## config.mk

```make
export PLATFORM = ihp-sg13g2
export DESIGN_NAME = epp_scan_ctrl
export DESIGN_NICKNAME = d
export VERILOG_FILES = /design/src/rtl/epp_pkg.sv /design/src/rtl/epp_line_shifter.sv /design/src/rtl/epp_scan_ctrl.sv
export SDC_FILE = /design/constraint.sdc
export NUM_CORES = 1
export LEC_CHECK = 0
export ABC_CLOCK_PERIOD_IN_PS = 1650
export BUFFER_PORTS_ARGS = -buffer_cell sg13g2_buf_1
export CORE_ASPECT_RATIO = 0.6
export CORE_MARGIN = 25
export CORE_UTILIZATION = 55
export CTS_CLUSTER_DIAMETER = 100
export DETAILED_ROUTE_END_ITERATION = 12
export PLACE_DENSITY = 0.8
export SLEW_MARGIN = 20
export SYNTH_ARGS = -nofsm -noshare
export SYNTH_HDL_FRONTEND = slang
export SYNTH_SLANG_ARGS = --single-unit
```

## constraint.sdc

```tcl
create_clock -name sys_clk -period 1.65 [get_ports sys_clk]
set_input_delay 0 -clock sys_clk [delete_from_list [all_inputs] [get_ports sys_clk]]
set_output_delay 0 -clock sys_clk [all_outputs]
set_load 0.01 [all_outputs]
```

## src/rtl/epp_pkg.sv

```systemverilog
// Shared constants for the EPD scan controller: FSM state codes, update
// mode codes and the 2-bit pixel codes driven onto the source bus.
package epp_pkg;

    // FSM state codes
    localparam logic [2:0] ST_IDLE       = 3'd0;
    localparam logic [2:0] ST_FRM_START  = 3'd1;
    localparam logic [2:0] ST_LINE_DATA  = 3'd2;
    localparam logic [2:0] ST_LINE_LATCH = 3'd3;
    localparam logic [2:0] ST_LINE_GATE  = 3'd4;
    localparam logic [2:0] ST_FRM_END    = 3'd5;
    localparam logic [2:0] ST_DONE       = 3'd6;

    // Update modes (code 3 behaves as clear)
    localparam logic [1:0] MODE_STREAM    = 2'd0;
    localparam logic [1:0] MODE_CLEAR     = 2'd1;
    localparam logic [1:0] MODE_FILL      = 2'd2;
    localparam logic [1:0] MODE_CLEAR_ALT = 2'd3;

    // Pixel codes; NOOP pads the rest of a stream line after an abort
    localparam logic [1:0] PIX_CLEAR = 2'b10;
    localparam logic [1:0] PIX_FILL  = 2'b01;
    localparam logic [1:0] PIX_NOOP  = 2'b00;

    // Counter width able to hold 0..limit-1, never narrower than 1 bit
    function automatic int cnt_w(input int limit);
        return (limit <= 2) ? 1 : $clog2(limit);
    endfunction

endpackage

```

## src/rtl/epp_line_shifter.sv

```systemverilog
// Source-line beat generator: two cycles per beat (cl low with new data,
// then cl high), stalls in stream mode until upstream data is offered,
// and fills with a constant pixel code when fill_en is set.
// Handshake: a beat is taken from pix_data in the cycle where
// pix_valid && pix_ready; pix_ready is only high in a beat's cl-low cycle
// and never while fill_en is set.
module epp_line_shifter import epp_pkg::*; #(
    parameter int H_RES  = 960,
    parameter int DATA_W = 8
) (
    input  logic              clk,
    input  logic              rst,
    input  logic              run,
    input  logic              fill_en,
    input  logic [1:0]        fill_pix,
    input  logic [DATA_W-1:0] pix_data,
    input  logic              pix_valid,
    output logic              pix_ready,
    output logic              cl,
    output logic              first_beat,
    output logic              line_done,
    output logic [DATA_W-1:0] d
);
    localparam int BEATS = H_RES * 2 / DATA_W;
    localparam int BW    = cnt_w(BEATS);
    localparam logic [BW-1:0] BEAT_LAST = BW'(BEATS - 1);

    logic              phase;
    logic [BW-1:0]     beat_cnt;
    logic [DATA_W-1:0] data_q;
    logic              load;
    logic [DATA_W-1:0] load_val;

    // Beat decode; new data is shown on d in the cl-low cycle it is loaded
    always_comb begin
        pix_ready  = run & ~phase & ~fill_en;
        load       = run & ~phase & (fill_en | pix_valid);
        load_val   = fill_en ? {(DATA_W/2){fill_pix}} : pix_data;
        d          = load ? load_val : data_q;
        cl         = run & phase;
        first_beat = run & (beat_cnt == '0);
        line_done  = run & phase & (beat_cnt == BEAT_LAST);
    end

    // Phase/beat counters and held data; counters clear whenever idle
    always_ff @(posedge clk) begin
        if (rst) begin
            phase    <= 1'b0;
            beat_cnt <= '0;
            data_q   <= '0;
        end else if (!run) begin
            phase    <= 1'b0;
            beat_cnt <= '0;
        end else if (!phase) begin
            if (load) begin
                data_q <= load_val;
                phase  <= 1'b1;
            end
        end else begin
            phase    <= 1'b0;
            beat_cnt <= (beat_cnt == BEAT_LAST) ? '0 : beat_cnt + 1'b1;
        end
    end

endmodule

```

## src/rtl/epp_scan_ctrl.sv

```systemverilog
// EPD panel scan controller: frame/row FSM driving the gate signals and
// sequencing the source line shifter for num_frames waveform frames.
// An abort finishes the line in progress (stream beats padded with NOOP),
// then closes the frame and ends the update.
module epp_scan_ctrl import epp_pkg::*; #(
    parameter int H_RES  = 960,
    parameter int V_RES  = 540,
    parameter int DATA_W = 8,
    parameter int CKV_HI = 4
) (
    input  logic              sys_clk,
    input  logic              sys_rst,
    input  logic              start,
    input  logic [1:0]        mode,
    input  logic [7:0]        num_frames,
    input  logic              abort,
    input  logic [DATA_W-1:0] pix_data,
    input  logic              pix_valid,
    output logic              pix_ready,
    output logic              busy,
    output logic              done,
    output logic              epd_gmode,
    output logic              epd_spv,
    output logic              epd_ckv,
    output logic              epd_stl,
    output logic              epd_le,
    output logic              epd_oe,
    output logic              epd_cl,
    output logic [DATA_W-1:0] epd_d
);
    localparam int RW = cnt_w(V_RES);
    localparam int TW = cnt_w(2 * CKV_HI);
    localparam logic [RW-1:0] ROW_LAST = RW'(V_RES - 1);
    localparam logic [TW-1:0] T_LAST   = TW'(2 * CKV_HI - 1);
    localparam logic [TW-1:0] T_HALF   = TW'(CKV_HI);

    logic [2:0]    state, state_d;
    logic [TW-1:0] tcnt;
    logic [RW-1:0] row_cnt;
    logic [7:0]    frm_cnt;
    logic [1:0]    mode_q;
    logic [7:0]    nf_q;
    logic          abort_lat;
    logic          aborting;
    logic          line_run, line_done, first_beat, fill_en;
    logic [1:0]    fill_pix;

    // Next-state logic
    always_comb begin
        aborting = abort_lat | abort;
        state_d  = state;
        case (state)
            ST_IDLE:       if (start) state_d = (num_frames == 8'd0) ? ST_FRM_END : ST_FRM_START;
            ST_FRM_START:  if (tcnt == T_LAST) state_d = aborting ? ST_FRM_END : ST_LINE_DATA;
            ST_LINE_DATA:  if (line_done) state_d = ST_LINE_LATCH;
            ST_LINE_LATCH: state_d = ST_LINE_GATE;
            ST_LINE_GATE:  if (tcnt == T_LAST)
                               state_d = (aborting || row_cnt == ROW_LAST) ? ST_FRM_END : ST_LINE_DATA;
            ST_FRM_END:    state_d = (aborting || nf_q == 8'd0 || frm_cnt + 8'd1 == nf_q)
                                     ? ST_DONE : ST_FRM_START;
            ST_DONE:       state_d = ST_IDLE;
            default:       state_d = ST_IDLE;
        endcase
    end

    // State, timing, row/frame counters and latched request fields
    always_ff @(posedge sys_clk) begin
        if (sys_rst) begin
            state     <= ST_IDLE;
            tcnt      <= '0;
            row_cnt   <= '0;
            frm_cnt   <= '0;
            mode_q    <= MODE_STREAM;
            nf_q      <= '0;
            abort_lat <= 1'b0;
        end else begin
            state <= state_d;
            if ((state == ST_FRM_START || state == ST_LINE_GATE) && tcnt != T_LAST)
                tcnt <= tcnt + 1'b1;
            else
                tcnt <= '0;
            if (state == ST_IDLE && start) begin
                mode_q    <= mode;
                nf_q      <= num_frames;
                frm_cnt   <= '0;
                abort_lat <= 1'b0;
            end else if (state != ST_IDLE && abort) begin
                abort_lat <= 1'b1;
            end
            if (state == ST_FRM_START)
                row_cnt <= '0;
            else if (state == ST_LINE_GATE && tcnt == T_LAST)
                row_cnt <= (row_cnt == ROW_LAST) ? '0 : row_cnt + 1'b1;
            if (state == ST_FRM_END)
                frm_cnt <= frm_cnt + 8'd1;
        end
    end

    // Panel and status outputs decoded from the registered state
    always_comb begin
        line_run  = (state == ST_LINE_DATA);
        fill_en   = (mode_q != MODE_STREAM) | aborting;
        fill_pix  = (mode_q == MODE_STREAM) ? PIX_NOOP :
                    (mode_q == MODE_FILL)   ? PIX_FILL : PIX_CLEAR;
        busy      = (state != ST_IDLE);
        done      = (state == ST_DONE);
        epd_gmode = (state == ST_FRM_START) || (state == ST_LINE_DATA) ||
                    (state == ST_LINE_LATCH) || (state == ST_LINE_GATE);
        epd_oe    = epd_gmode;
        epd_spv   = (state != ST_FRM_START);
        epd_ckv   = ((state == ST_FRM_START) && (tcnt >= T_HALF)) ||
                    ((state == ST_LINE_GATE) && (tcnt <  T_HALF));
        epd_le    = (state == ST_LINE_LATCH);
        epd_stl   = ~first_beat;
    end

    epp_line_shifter #(
        .H_RES  (H_RES),
        .DATA_W (DATA_W)
    ) u_shifter (
        .clk        (sys_clk),
        .rst        (sys_rst),
        .run        (line_run),
        .fill_en    (fill_en),
        .fill_pix   (fill_pix),
        .pix_data   (pix_data),
        .pix_valid  (pix_valid),
        .pix_ready  (pix_ready),
        .cl         (epd_cl),
        .first_beat (first_beat),
        .line_done  (line_done),
        .d          (epd_d)
    );

endmodule
```

Yosys cells after proc, flatten, opt, wreduce, memory -nomap -nowiden
Index checks and enable logic that the tools add are counted.
{"block": "totals", "reg_bits": 52, "input_bits": 23}
{"block": "op_classes", "n_addsub": 4, "n_lt_le_gt_ge": 2, "n_eq_ne": 17, "n_mux": 18, "n_bitwise": 14, "reduce_logical": 29}
{"cell": "$mux 8", "n": 5}
{"cell": "$logic_not 8->1", "n": 3}
{"cell": "$mux 3", "n": 8}
{"cell": "$pmux 3 s6", "n": 1}
{"cell": "$add 8x1->8 const B", "n": 2}
{"cell": "$eq 3x3->1 const B", "n": 4}
{"cell": "$add 10x1->10 const B", "n": 1}
{"cell": "$eq 10x10->1 const B", "n": 1}
{"cell": "$mux 10", "n": 1}
{"cell": "$eq 8x8->1", "n": 1}
{"cell": "$eq 8x8->1 const B", "n": 1}
{"cell": "$logic_or 1x1->1", "n": 8}
{"cell": "$reduce_or 2->1", "n": 4}
{"cell": "$and 1x1->1", "n": 6}
{"cell": "$eq 3x2->1 const B", "n": 2}
{"cell": "$logic_and 1x1->1", "n": 6}
{"cell": "$not 1->1", "n": 5}
{"cell": "$mux 2", "n": 2}
{"cell": "$ne 2x1->1 const B", "n": 2}
{"cell": "$ne 2x2->1 const B", "n": 2}
{"cell": "$reduce_and 4->1", "n": 1}
{"cell": "$reduce_bool 2->1", "n": 2}
{"cell": "$add 3x1->3 const B", "n": 1}
{"cell": "$eq 3x1->1 const B", "n": 1}
{"cell": "other kinds (12)", "n": 14}

Logic depth before layout (Yosys ltp)
Gate-level depths: netlist (run 1).
{"block": "logic_depth", "ltp_word": 5, "ltp_mapped": 9, "depth_no_buf": 6}

Cells and area by module
A second synthesis (run 1) with hierarchy kept.
{"block": "unflattened", "cells_unflattened": 365, "area_unflattened_um2": 5497.3}
{"module": "epp_scan_ctrl", "instances": 1, "cells_each": 267, "area_per_inst_um2": 3858.9}
{"module": "epp_line_shifter", "instances": 1, "cells_each": 98, "area_per_inst_um2": 1638.3}

Worst setup path before layout (run 1)
No wires, ideal clock.
{"block": "synth_path", "path_kind": "reg2reg", "startpoint": "reg frm_cnt[2]", "endpoint": "reg state[1]", "arrival_ns": 1.138, "t_required_ns": 1.511, "path_slack_ns": 0.372, "path_stages_with_launch": 8, "period_less_slack_ns": 1.278, "cell_sequence": "dfrbpq_1 and4_1 buf_4 nand3_1 or4_1 nand4_1 nand3b_1 a221oi_1"}
{"block": "synth_between", "elab_chain_len": 5}
{"element": "start: declaration", "line": "epp_scan_ctrl.sv:40", "rtl": "logic [7:0] frm_cnt;"}
{"element": "start signal: assignment", "line": "epp_scan_ctrl.sv:95", "rtl": "frm_cnt <= frm_cnt + 8'd1;"}
{"element": "$add 8x1->8", "line": "epp_scan_ctrl.sv:59", "rtl": "ST_FRM_END: state_d = (aborting || nf_q == 8'd0 || frm_cnt + 8'd1 == nf_q)"}
{"element": "$eq 8x8->1", "line": "epp_scan_ctrl.sv:59"}
{"element": "$logic_or 1x1->1", "line": "epp_scan_ctrl.sv:59"}
{"element": "$mux 3", "line": "epp_scan_ctrl.sv:60", "rtl": "? ST_DONE : ST_FRM_START;"}
{"element": "$pmux 3 s6", "line": "epp_scan_ctrl.sv:52", "rtl": "case (state)"}
{"element": "end signal: assignment", "line": "epp_scan_ctrl.sv:77", "rtl": "state <= state_d;"}
{"element": "end: declaration", "line": "epp_scan_ctrl.sv:37", "rtl": "logic [2:0] state, state_d;"}
Every way passes these cells.
A chain may end at the register's enable or synchronous reset.

Final worst setup path (run 1)
{"block": "layout_path", "startpoint": "reg frm_cnt[2]", "endpoint": "reg state[2]"}
Same word-level chain as after synthesis.

==> results of run 1 <==
[cells in the mapped netlist]
cell type,number
or2_1,3
buf_2,2
nor4_2,1
nand4_1,9
buf_4,1
nand2_1,44
xnor2_1,14
or3_1,1
inv_1,13
tiehi,1
and3_1,3
or4_1,3
buf_1,11
xor2_1,10
dfrbpq_1,52
nor2_1,39
nor2b_2,1
a221oi_1,8
nand2b_1,5
a21oi_1,40
a21o_1,6
nor2b_1,8
nor4_1,8
nand3b_1,5
and4_1,4
and2_1,17
nand3_1,11
a22oi_1,3
nor2_2,1
buf_8,1
o21ai_1,15
nor3_1,14
[worst max-delay path, delay by kind of cell (launching register included)]
family             cells  cell delay [ns]
DFF                    1             0.26
and+or+nand+nor        5             0.95
AOI/OAI and AO/OA      1             0.17
[final cells by class]
type                    count  share of cell area, %
flip-flops and latches     52                  39.95
tie cells                  52                  5.919
inverters                  13                  1.110
multi-input cells         273                  41.52
repair buffers             66                  9.106
clock buffers               9                  2.049
clock inverters             4                 0.3415
[state kept, by name, summed over array words and instances (netlist names)]
register,flops
abort_lat,1
nf_q,8
mode_q,2
row_cnt,10
u_shifter.beat_cnt,8
tcnt,3
u_shifter.data_q,8
u_shifter.phase,1
state,3
frm_cnt,8
[worst max path at each step]
stage | start | to | slack [ns] | depth (start not counted)
floorplan | frm_cnt[2]$_SDFFE_PP0P_ | state[1]$_SDFFE_PP0P_ | 0.37 | 7
global placement | frm_cnt[2]$_SDFFE_PP0P_ | state[1]$_SDFFE_PP0P_ | 0.29 | 6
detailed placement | frm_cnt[2]$_SDFFE_PP0P_ | state[2]$_SDFFE_PP0P_ | 0.17 | 6
CTS | frm_cnt[2]$_SDFFE_PP0P_ | state[2]$_SDFFE_PP0P_ | 0.16 | 6
global route | frm_cnt[1]$_SDFFE_PP0P_ | state[2]$_SDFFE_PP0P_ | 0.01 | 6
finish | frm_cnt[2]$_SDFFE_PP0P_ | state[2]$_SDFFE_PP0P_ | 0.12 | 6
[through the flow]
stage | area, um2 | total power [W]
floorplan | 5779 | 0.002395
global placement | 6044 | 0.002584
detailed placement | 6044 | 0.002596
CTS | 6376 | 0.003085
global route | 6376 | 0.003230
finish | 6376 | 0.003085
[power groups by stage]
stage / logic (W) / registers [W] / clock network [W]
after floorplan: 0.000496 / 0.00190 / 0
after global placement: 0.000659 / 0.00192 / 0
after detailed placement: 0.000668 / 0.00193 / 0
after CTS: 0.000686 / 0.00190 / 0.000497
after global routing: 0.000770 / 0.00191 / 0.000548
final: 0.000694 / 0.00190 / 0.000487
[per-layer routing]
| layer | vias up | share of wire [%] |
|---|---|---|
| Metal2 | 1193 | 53 |
| Metal4 | 6 | 4.4 |
| Metal5 | - | 0.40 |
| Metal1 | 1442 | - |
| Metal3 | 101 | 43 |
[logic make-up after synthesis]
group                  Yosys count  synth area share, %
AND/OR/NAND/NOR                177                29.12
AO/OA/AOI/OAI                   72                13.38
flip-flops                      52                47.10
buffers and inverters           28                3.824
XOR/XNOR                        24                6.441
other                            1               0.1342
==> flow_metrics.env, run 1 <==
export IMPL_nFillCells=435
export IMPL_leakage_nw=199.7
export IMPL_finish_utilization_pct=69.79
export IMPL_hold_start="pix_data[5]"
export IMPL_layout_common_cells="buf_1 (54), dfrbpq_1 (52), tiehi (52)"
export IMPL_setup_worst_path_start_class="flop"
export IMPL_clockBufferDepth=2
export IMPL_syn_area_um2=5409
export IMPL_finalMaxSlewViolations=0
export IMPL_syn_instance_count=354
export IMPL_io_pins=41
export IMPL_irDropWorstVdd_mv=4.010
export IMPL_multi_input_area_um2=2647
export IMPL_use_metal2_pct=16.66
export IMPL_io_buffers=40
export IMPL_cpPeakStageDelay_ns=0.28
export IMPL_r2r_start="frm_cnt[2]$_SDFFE_PP0P_"
export IMPL_hold_path_class="in2reg"
export IMPL_cts_tree="built"
export IMPL_antenna_found_initial=0
export IMPL_tns_ns=0
export IMPL_insertion_delay_ns=0.24
export IMPL_fin_crit_ns=1.527
export IMPL_final_common_cell="buf_1"
export IMPL_hold_viol_final=0
export IMPL_yosysTopAreaCell="dfrbpq_1"
export IMPL_path_cells="and4_1 -> nand3_1 -> or4_1 -> nand4_1 -> nand3b_1 -> a221oi_1"
export IMPL_metal3RoutedLength_um=4428
export IMPL_cts_setup_buffers=0
export IMPL_metal3_usage_pct=10.10
export IMPL_die_h_um=126.8
export IMPL_cts_root_buffer="buf_4"
export IMPL_die_area_um2=22580
export IMPL_drcViolationCount=0
export IMPL_reg2reg_to="state[2]$_SDFFE_PP0P_"
export IMPL_skew_ns=0.008922
export IMPL_seq_area_um2=2547
export IMPL_first_pass_iters=4
export IMPL_finalNonFillerCells=469
export IMPL_crit_required_ns=1.74
export IMPL_rows=19
export IMPL_power_density_nw_per_um2=483.9
export IMPL_place_inst=445
export IMPL_wl_metal2_um=5455
export IMPL_overflow=0
export IMPL_crit_type="reg2reg"
export IMPL_worstPathArrival_ns=1.61
export IMPL_ys_types=32
export IMPL_clk_pin_slew_ns=0.05
export IMPL_via_count=2742
export IMPL_viasPerCell=5.846
export IMPL_drt_antenna_violating_nets=0
export IMPL_h_tree_depth=3
export IMPL_cts_made_buffers=9
export IMPL_status="finished, final reports clean"
export IMPL_critPathSlowestCell="and4_1"
export IMPL_grt_busiest_layer="Metal2"
export IMPL_seq_power_share_pct=61.7
export IMPL_start_util_pct=59.21
export IMPL_slew_headroom_pct=86.07
export IMPL_gp_congestion=0.4956
export IMPL_p_clk_share_pct=15.8
export IMPL_cp_end_kind="flop"
export IMPL_reg2reg_slack_ns=0.12
export IMPL_grt_pass1_wl_um=16760
export IMPL_core_area_um2=9136
export IMPL_yosys_warnings=1
export IMPL_num_tap_cells=0
export IMPL_setup_ws_ns=0.1227
export IMPL_grt_usage_pct=6.497
export IMPL_p_int_w=0.002299
export IMPL_p_sw_share_pct=25.49
export IMPL_yosysTopAreaCellShare_pct=47.10
export IMPL_fmax_ghz=0.6548
export IMPL_totalWireLength_um=10390
export IMPL_area_delta_synth_final_pct=17.88
export IMPL_max_cap_violations=0
export IMPL_ff2ff_path_depth=6
export IMPL_cts_sinks=52
export IMPL_first_iter_violations=239
export IMPL_synth_area_per_cell_um2=15.28
export IMPL_drive_above_1_share_pct=2.772
export IMPL_diodes=0
export IMPL_dp_slack_ns=0.1746
export IMPL_grt_max_degree=9
export IMPL_ys_top_cells_by_area="dfrbpq_1 (47%), a21oi_1 (6.7%), nand2_1 (5.9%)"
export IMPL_hold_ws_ns=0.07713
export IMPL_fin_nets=490
export IMPL_comb_power_share_pct=22.5
export IMPL_setup_viol_count_final=0
export IMPL_wl_metal4_um=460
export IMPL_cts_resized=0
export IMPL_tightest_slew_ns=0.3493
export IMPL_p_switching_w=0.0007866
export IMPL_wl_per_cell_um=22.14
export IMPL_synth_seq_cells=52
export IMPL_place_hpwl_um=8164
export IMPL_drv_fanout=0
export IMPL_worst_hold_path_endpoint="u_shifter.data_q[5]$_SDFFE_PP0P_"
export IMPL_hold_depth=4
export IMPL_rsz0062_at_grt="no"
export IMPL_ys_seq_area_share_pct=47.10
export IMPL_postCtsHoldBufs=11
export IMPL_metal4_usage_pct=0
export IMPL_dieWidth_um=178.0
export IMPL_timing_final_crit_share_pct=92.56
export IMPL_cp_max_fo=7
export IMPL_grt_pass1_vias=2733
No activity file was read; power rests on OpenSTA's default activity.
==> run 2: changes to the inputs <==
--- a/config.mk
+++ b/config.mk
@@ -5,6 +5,7 @@
 export SDC_FILE = /design/constraint.sdc
 export NUM_CORES = 1
 export LEC_CHECK = 0
+export ABC_AREA = 1
 export ABC_CLOCK_PERIOD_IN_PS = 1650
 export BUFFER_PORTS_ARGS = -buffer_cell sg13g2_buf_1
 export CORE_ASPECT_RATIO = 0.6
@@ -12,7 +13,8 @@
 export CORE_UTILIZATION = 55
 export CTS_CLUSTER_DIAMETER = 100
 export DETAILED_ROUTE_END_ITERATION = 12
-export PLACE_DENSITY = 0.8
+export PLACE_DENSITY = 0.78
+export SETUP_SLACK_MARGIN = 0.4
 export SLEW_MARGIN = 20
 export SYNTH_ARGS = -nofsm -noshare
 export SYNTH_HDL_FRONTEND = slang
==> run 2 against run 1 <==
- first-iteration DRC count grew 9.6%
- highest routed layer unchanged
- largest cell class is now flip-flops and latches
- maximum frequency grew 2.2%
- clock power grew 4.9%
- clock skew shrank 0.0017 ns
- critical path depth grew 10
- sequential share of layout area shrank 3.6 points
- global-route usage grew 0.53 points
- final cell count grew 21%
- combinational power grew 74%
- sequential power grew 6%
- largest power group unchanged
- routed wire length grew 16%
- via count grew 12%
==> flow_metrics.env, run 2 <==
export IMPL_critPathSlowestCell="dfrbpq_2"
export IMPL_cp_end_kind="flop"
export IMPL_cts_root_buffer="buf_4"
export IMPL_yosysMostFrequentCell="dfrbpq_1"
export IMPL_power_density_nw_per_um2=530.7
export IMPL_grt_pass1_vias=2936
export IMPL_cts_made_buffers=9
export IMPL_diodes=0
export IMPL_place_hpwl_um=7964
export IMPL_cp_max_fo=2
export IMPL_drv_fanout=0
export IMPL_grt_usage_pct=7.024
export IMPL_fin_nets=587
export IMPL_skew_ns=0.007240
export IMPL_max_cap_violations=0
export IMPL_hold_ws_ns=0.03827
export IMPL_yosysTopAreaCellShare_pct=49.70
export IMPL_clk_pin_slew_ns=0.05
export IMPL_io_buffers=40
export IMPL_clockBufferDepth=2
export IMPL_tns_ns=0
export IMPL_start_util_pct=57.63
export IMPL_gp_congestion=0.5291
export IMPL_hold_viol_final=0
export IMPL_final_common_cell="buf_1"
export IMPL_dominantRegCellSynth="dfrbpq_1"
export IMPL_cts_tree="built"
export IMPL_num_tap_cells=0
export IMPL_io_pins=41
export IMPL_ys_seq_area_share_pct=49.70
export IMPL_synthTopCellsByCount="dfrbpq_1 (52), nand2_1 (51), inv_1 (48)"
export IMPL_ys_top_cells_by_area="dfrbpq_1 (50%), nand2_1 (7.2%), nor2_1 (6.7%)"
export IMPL_first_iter_violations=262
export IMPL_setup_viol_count_final=0
export IMPL_finalNonFillerCells=569
export IMPL_area_delta_synth_final_pct=37.35
export IMPL_timing_critical_path_mode_cell="buf_1"
export IMPL_crit_required_ns=1.77
export IMPL_yosysTopAreaCell="dfrbpq_1"
export IMPL_worst_path_buf_inv=10
export IMPL_metal3RoutedLength_um=5226
export IMPL_rsz0062_at_grt="yes"
export IMPL_leakage_nw=156.5
export IMPL_irDropWorstVdd_mv=13.81
export IMPL_dpl_cell_area_um2=5812
export IMPL_worstPathArrival_ns=1.62
export IMPL_status="finished, final reports clean"
export IMPL_rows=19
export IMPL_syn_instance_count=362
export IMPL_drt_antenna_violating_nets=0
export IMPL_path_cells="nor2_2 -> buf_1 -> buf_1 -> buf_2 -> buf_1 -> buf_1 -> buf_1 -> buf_1 -> buf_1 -> buf_2 -> buf_1 -> o21ai_1 -> nand2b_1 -> nand2b_1 -> nor3_2 -> a21oi_1"
export IMPL_ys_types=30
export IMPL_synth_area_per_cell_um2=14.16
export IMPL_first_pass_iters=4
export IMPL_totalWireLength_um=12060
export IMPL_hold_depth=3
export IMPL_die_area_um2=21790
export IMPL_synth_seq_cells=52
export IMPL_cts_sinks=52
export IMPL_via_count=3083
export IMPL_grt_pass1_wl_um=17720
export IMPL_grt_max_degree=9
export IMPL_ff2ff_path_depth=16
export IMPL_syn_area_um2=5126
export IMPL_wl_per_cell_um=21.19
export IMPL_largest_register_ffs=10
export IMPL_die_h_um=124.8
export IMPL_critical_path_top_delay_family="buffers and inverters"
export IMPL_fmax_ghz=0.6694
export IMPL_yosys_warnings=1
export IMPL_wl_metal2_um=6002
export IMPL_finalMaxSlewViolations=0
export IMPL_setup_worst_path_start_class="flop"
export IMPL_regMostFlops="row_cnt"
export IMPL_antenna_found_initial=0
export IMPL_overflow=0
export IMPL_drcViolationCount=0
export IMPL_drive_above_1_share_pct=17.05
export IMPL_insertion_delay_ns=0.23
export IMPL_dieWidth_um=174.6
export IMPL_cpPeakStageDelay_ns=0.19
export IMPL_cp_num_cells=16
export IMPL_timing_final_crit_share_pct=90.54
export IMPL_hold_path_class="in2reg"
export IMPL_crit_type="reg2reg"
export IMPL_viasPerCell=5.418
export IMPL_fin_crit_ns=1.494
export IMPL_postLayoutCellArea_um2=7040
export IMPL_tightest_slew_ns=0.3564
export IMPL_core_area_um2=8894
export IMPL_slew_headroom_pct=85.79
export IMPL_wl_metal4_um=793
export IMPL_power_total_w=0.003736
export IMPL_layout_common_cells="buf_1 (116), tiehi (52), inv_1 (45)"
export IMPL_place_inst=458
export IMPL_h_tree_depth=3
run 2: cell types whose count changed after synthesis, sizes merged, moves of 9 or more:
cell	before	now
a21oi	40	31
and2	17	4
inv	13	49
nand2	44	54
nor2	40	51
nor3	14	29
o21ai	15	27
xor2	10	1
run 2: area by class of cell:
cell class / count / area (um2)
sequential: 52 / 2562
clock buffer: 12 / 152.4
timing repair buffer: 148 / 1245
fill: 372 / 1854
tie: 52 / 377.4
clock inverter: 4 / 21.77
inverter: 49 / 288.5
multi-input combinational: 252 / 2393
run 2: power breakdown:
group	internal, W	switching, W	total, W
logic	0.000481	0.000732	0.00121
registers	0.00192	0.0000879	0.00201
clock network	0.000229	0.000282	0.000511
total	0.00263	0.00110	0.00374
run 2: metal layers:
metal / vias up / GRT usage [%] / part of all wire (%)
Metal1: 1586 / - / -
Metal2: 1353 / 17.77 / 50
Metal3: 140 / 11.10 / 43
Metal4: 4 / 0 / 6.6
Metal5: - / 0 / 0.27
run 2: final timing paths:
kind,from,to,slack (ns)
max,abort_lat$_SDFFE_PP0P_,state[2]$_SDFFE_PP0P_,0.16
max reg2reg,abort_lat$_SDFFE_PP0P_,state[2]$_SDFFE_PP0P_,0.16
min reg2reg,tcnt[0]$_SDFF_PP0_,tcnt[0]$_SDFF_PP0_,0.28
min,num_frames[4],nf_q[4]$_SDFFE_PP0P_,0.04
run 2: kinds of logic (layout without fill, tap and decap cells):
logic type	after synthesis	in the layout	synth area share, %
and+or+nand+nor	182	182	30.02
other	1	52	0.1416
DFF	52	52	49.70
xor gates and xnor gates	7	7	1.982
AOI/OAI and AO/OA	63	63	11.47
buffers and inverters	57	213	6.690
run 2: repair_timing:
| action | 4_1_cts | 5_1_grt |
|---|---|---|
| endpoints found under the setup margin | 25 | 37 |
| hold buffers | 10 | 0 |
| pin swaps | 23 | 24 |
| cloned | 0 | 0 |
| resized for setup | 36 | 40 |
| setup buffers | 65 | 20 |
| hold endpoints to repair | 10 | 0 |
run 2: per-stage QoR:
step	setup WS, ns	utilization (%)
2_1_floorplan	0.3820	-
3_3_place_gp	0.1539	65.34
3_5_place_dp	0.1336	65.34
4_1_cts	0.2947	75.87
5_1_grt	0.1053	79.15
6_report	0.1561	79.15
run 2: worst register-to-register path, delay by kind of cell (launching register included):
| family | cells | stage delay [ns] |
|---|---|---|
| compound gates | 2 | 0.12 |
| flops | 1 | 0.19 |
| buf+inv | 10 | 0.68 |
| simple gates | 4 | 0.37 |
==> run 3: changes to the inputs <==
--- a/config.mk
+++ b/config.mk
@@ -11,6 +11,7 @@
 export CORE_ASPECT_RATIO = 0.6
 export CORE_MARGIN = 25
 export CORE_UTILIZATION = 55
+export CTS_BUF_LIST = sg13g2_buf_8
 export CTS_CLUSTER_DIAMETER = 100
 export DETAILED_ROUTE_END_ITERATION = 12
 export PLACE_DENSITY = 0.78
==> constraint.sdc (replaced) <==
create_clock -name sys_clk -period 1.65 [get_ports sys_clk]
set_input_delay 0.33 -clock sys_clk [delete_from_list [all_inputs] [get_ports sys_clk]]
set_output_delay 0.33 -clock sys_clk [all_outputs]
set_load 0.01 [all_outputs]
==> run 3 against run 2 <==
- the run now ends with setup timing unresolved
- core utilization fell by 0.10 points
- routed wire length fell by 4.6%
- hold slack improved by 0.23 ns
- clock power rose by 45%
- sequential share of layout area barely moved
- die area did not move
- largest cell class unchanged
- highest routed layer unchanged
==> flow_metrics.env, run 3 (synthesis results as in run 2) <==
export IMPL_status="finished, violations left"
export IMPL_violations="setup timing"
export IMPL_place_inst=463
export IMPL_critical_path_top_delay_family="buffers and inverters"
export IMPL_grt_pass1_wl_um=17110
export IMPL_rsz0062_at_grt="yes"
export IMPL_diodes=0
export IMPL_start_util_pct=57.63
export IMPL_drt_antenna_violating_nets=0
export IMPL_drive_above_1_share_pct=20.69
export IMPL_postLayoutCellArea_um2=7031
export IMPL_die_h_um=124.8
export IMPL_totalWireLength_um=11500
export IMPL_crit_required_ns=1.71
export IMPL_tns_ns=-0.2961
export IMPL_cpPeakStageDelay_ns=0.14
export IMPL_grt_pass1_vias=2886
export IMPL_dpl_cell_area_um2=5862
export IMPL_dp_slack_ns=-0.004835
export IMPL_fin_nets=569
export IMPL_die_area_um2=21790
export IMPL_max_cap_violations=0
export IMPL_grt_usage_pct=6.742
export IMPL_core_area_um2=8894
export IMPL_slew_headroom_pct=89.96
export IMPL_via_count=2955
export IMPL_largest_register_ffs=10
export IMPL_hold_path_class="reg2reg"
export IMPL_irDropWorstVdd_mv=10.18
export IMPL_io_pins=41
export IMPL_viasPerCell=5.363
export IMPL_wl_per_cell_um=20.88
export IMPL_power_density_nw_per_um2=589.7
export IMPL_finalMaxSlewViolations=0
export IMPL_cp_end_kind="flop"
export IMPL_gp_congestion=0.5316
export IMPL_skew_ns=0.004534
export IMPL_place_hpwl_um=7808
export IMPL_cts_sinks=52
export IMPL_fmax_ghz=0.5887
export IMPL_cts_made_buffers=9
export IMPL_path_cells="buf_16 -> nor2_2 -> inv_2 -> nor2_2 -> inv_2 -> nor2_2 -> inv_2 -> o21ai_1 -> buf_2 -> buf_4 -> nand2_2 -> o21ai_1 -> buf_1 -> buf_1 -> buf_1 -> buf_1 -> buf_1 -> buf_1 -> and2_1"
export IMPL_leakage_nw=157.5
export IMPL_setup_ws_ns=-0.04857
export IMPL_cts_tree="built"
export IMPL_first_pass_iters=4
export IMPL_dieWidth_um=174.6
export IMPL_clk_pin_slew_ns=0.03
export IMPL_postCtsHoldBufs=0
export IMPL_clockBufferDepth=2
export IMPL_grt_max_degree=9
export IMPL_insertion_delay_ns=0.18
export IMPL_tightest_slew_ns=0.2517
export IMPL_io_buffers=40
export IMPL_first_iter_violations=158
export IMPL_hold_ws_ns=0.2682
export IMPL_cp_max_fo=7
export IMPL_rows=19
export IMPL_timing_final_crit_share_pct=102.9
export IMPL_setup_worst_path_start_class="input port"
export IMPL_drv_fanout=0
export IMPL_worst_path_buf_inv=12
export IMPL_worstPathArrival_ns=1.76
export IMPL_timing_critical_path_mode_cell="buf_1"
export IMPL_area_delta_synth_final_pct=37.17
export IMPL_fin_crit_ns=1.699
export IMPL_setup_viol_count_final=9
export IMPL_hold_viol_final=0
export IMPL_overflow=0
export IMPL_drcViolationCount=0
export IMPL_finalNonFillerCells=551
export IMPL_regMostFlops="row_cnt"
export IMPL_crit_type="in2reg"
export IMPL_layout_common_cells="buf_1 (94), tiehi (52), inv_1 (45), dfrbpq_1 (45)"
export IMPL_cts_root_buffer="buf_8"
export IMPL_final_common_cell="buf_1"
export IMPL_nFillCells=387
export IMPL_antenna_found_initial=0
export IMPL_h_tree_depth=3
export IMPL_critPathSlowestCell="buf_2"
export IMPL_num_tap_cells=0
[run 3: changes by cell type in the layout (fill, tap and decap cells not counted), moves of 5 or more]
cell and delta:
nand2_2 +7, buf_8 +13, buf_2 +5, dlygate4sd3_1 -10, buf_1 -22, nand2_1 -7, buf_4 -8
[run 3: per-layer routing]
layer,global-route usage [%],vias up,routed length [um]
Metal1,-,1552,-
Metal2,16.39,1321,5984
Metal3,11.16,78,5055
Metal4,0,4,436
Metal5,0,-,27
[run 3: final timing paths]
path | cells after the start | slack (ns) | endpoint | start
worst max-delay path | 19 | -0.05 | u_shifter.data_q[4]$_SDFFE_PP0P_ | abort
worst min-delay path | 1 | 0.27 | tcnt[0]$_SDFF_PP0_ | tcnt[0]$_SDFF_PP0_
worst max register to register | 18 | -0.04 | u_shifter.data_q[4]$_SDFFE_PP0P_ | abort_lat$_SDFFE_PP0P_
worst min register to register | 1 | 0.27 | tcnt[0]$_SDFF_PP0_ | tcnt[0]$_SDFF_PP0_
[run 3: final cells by class]
cell class	count	area, um2	share of cell area, %
Sequential cell	52	2560	36.41
Inverter	49	297.6	4.232
Multi-Input combinational cell	252	2402	34.17
Clock buffer	9	212.3	3.019
Clock inverter	7	38.10	0.5419
Timing Repair Buffer	130	1143	16.26
Tie cell	52	377.4	5.368
[run 3: through the flow]
step                      utilization, %  power, W
after global routing               79.05  0.004375
after detailed placement           65.91  0.002897
final                              79.05  0.004146
after CTS                          73.38  0.003840
after floorplan                        -  0.002599
after global placement             65.91  0.002867
[run 3: what timing repair did]
| action | CTS | global route |
|---|---|---|
| resized for setup | 36 | 60 |
| setup buffers | 38 | 34 |
| endpoints found under the setup margin | 28 | 38 |
| pin swaps | 19 | 22 |
[run 3: report_power, final]
group          switching [W]  internal (W)
Clock               0.000327      0.000415
Sequential         0.0000812       0.00193
Combinational       0.000773      0.000618
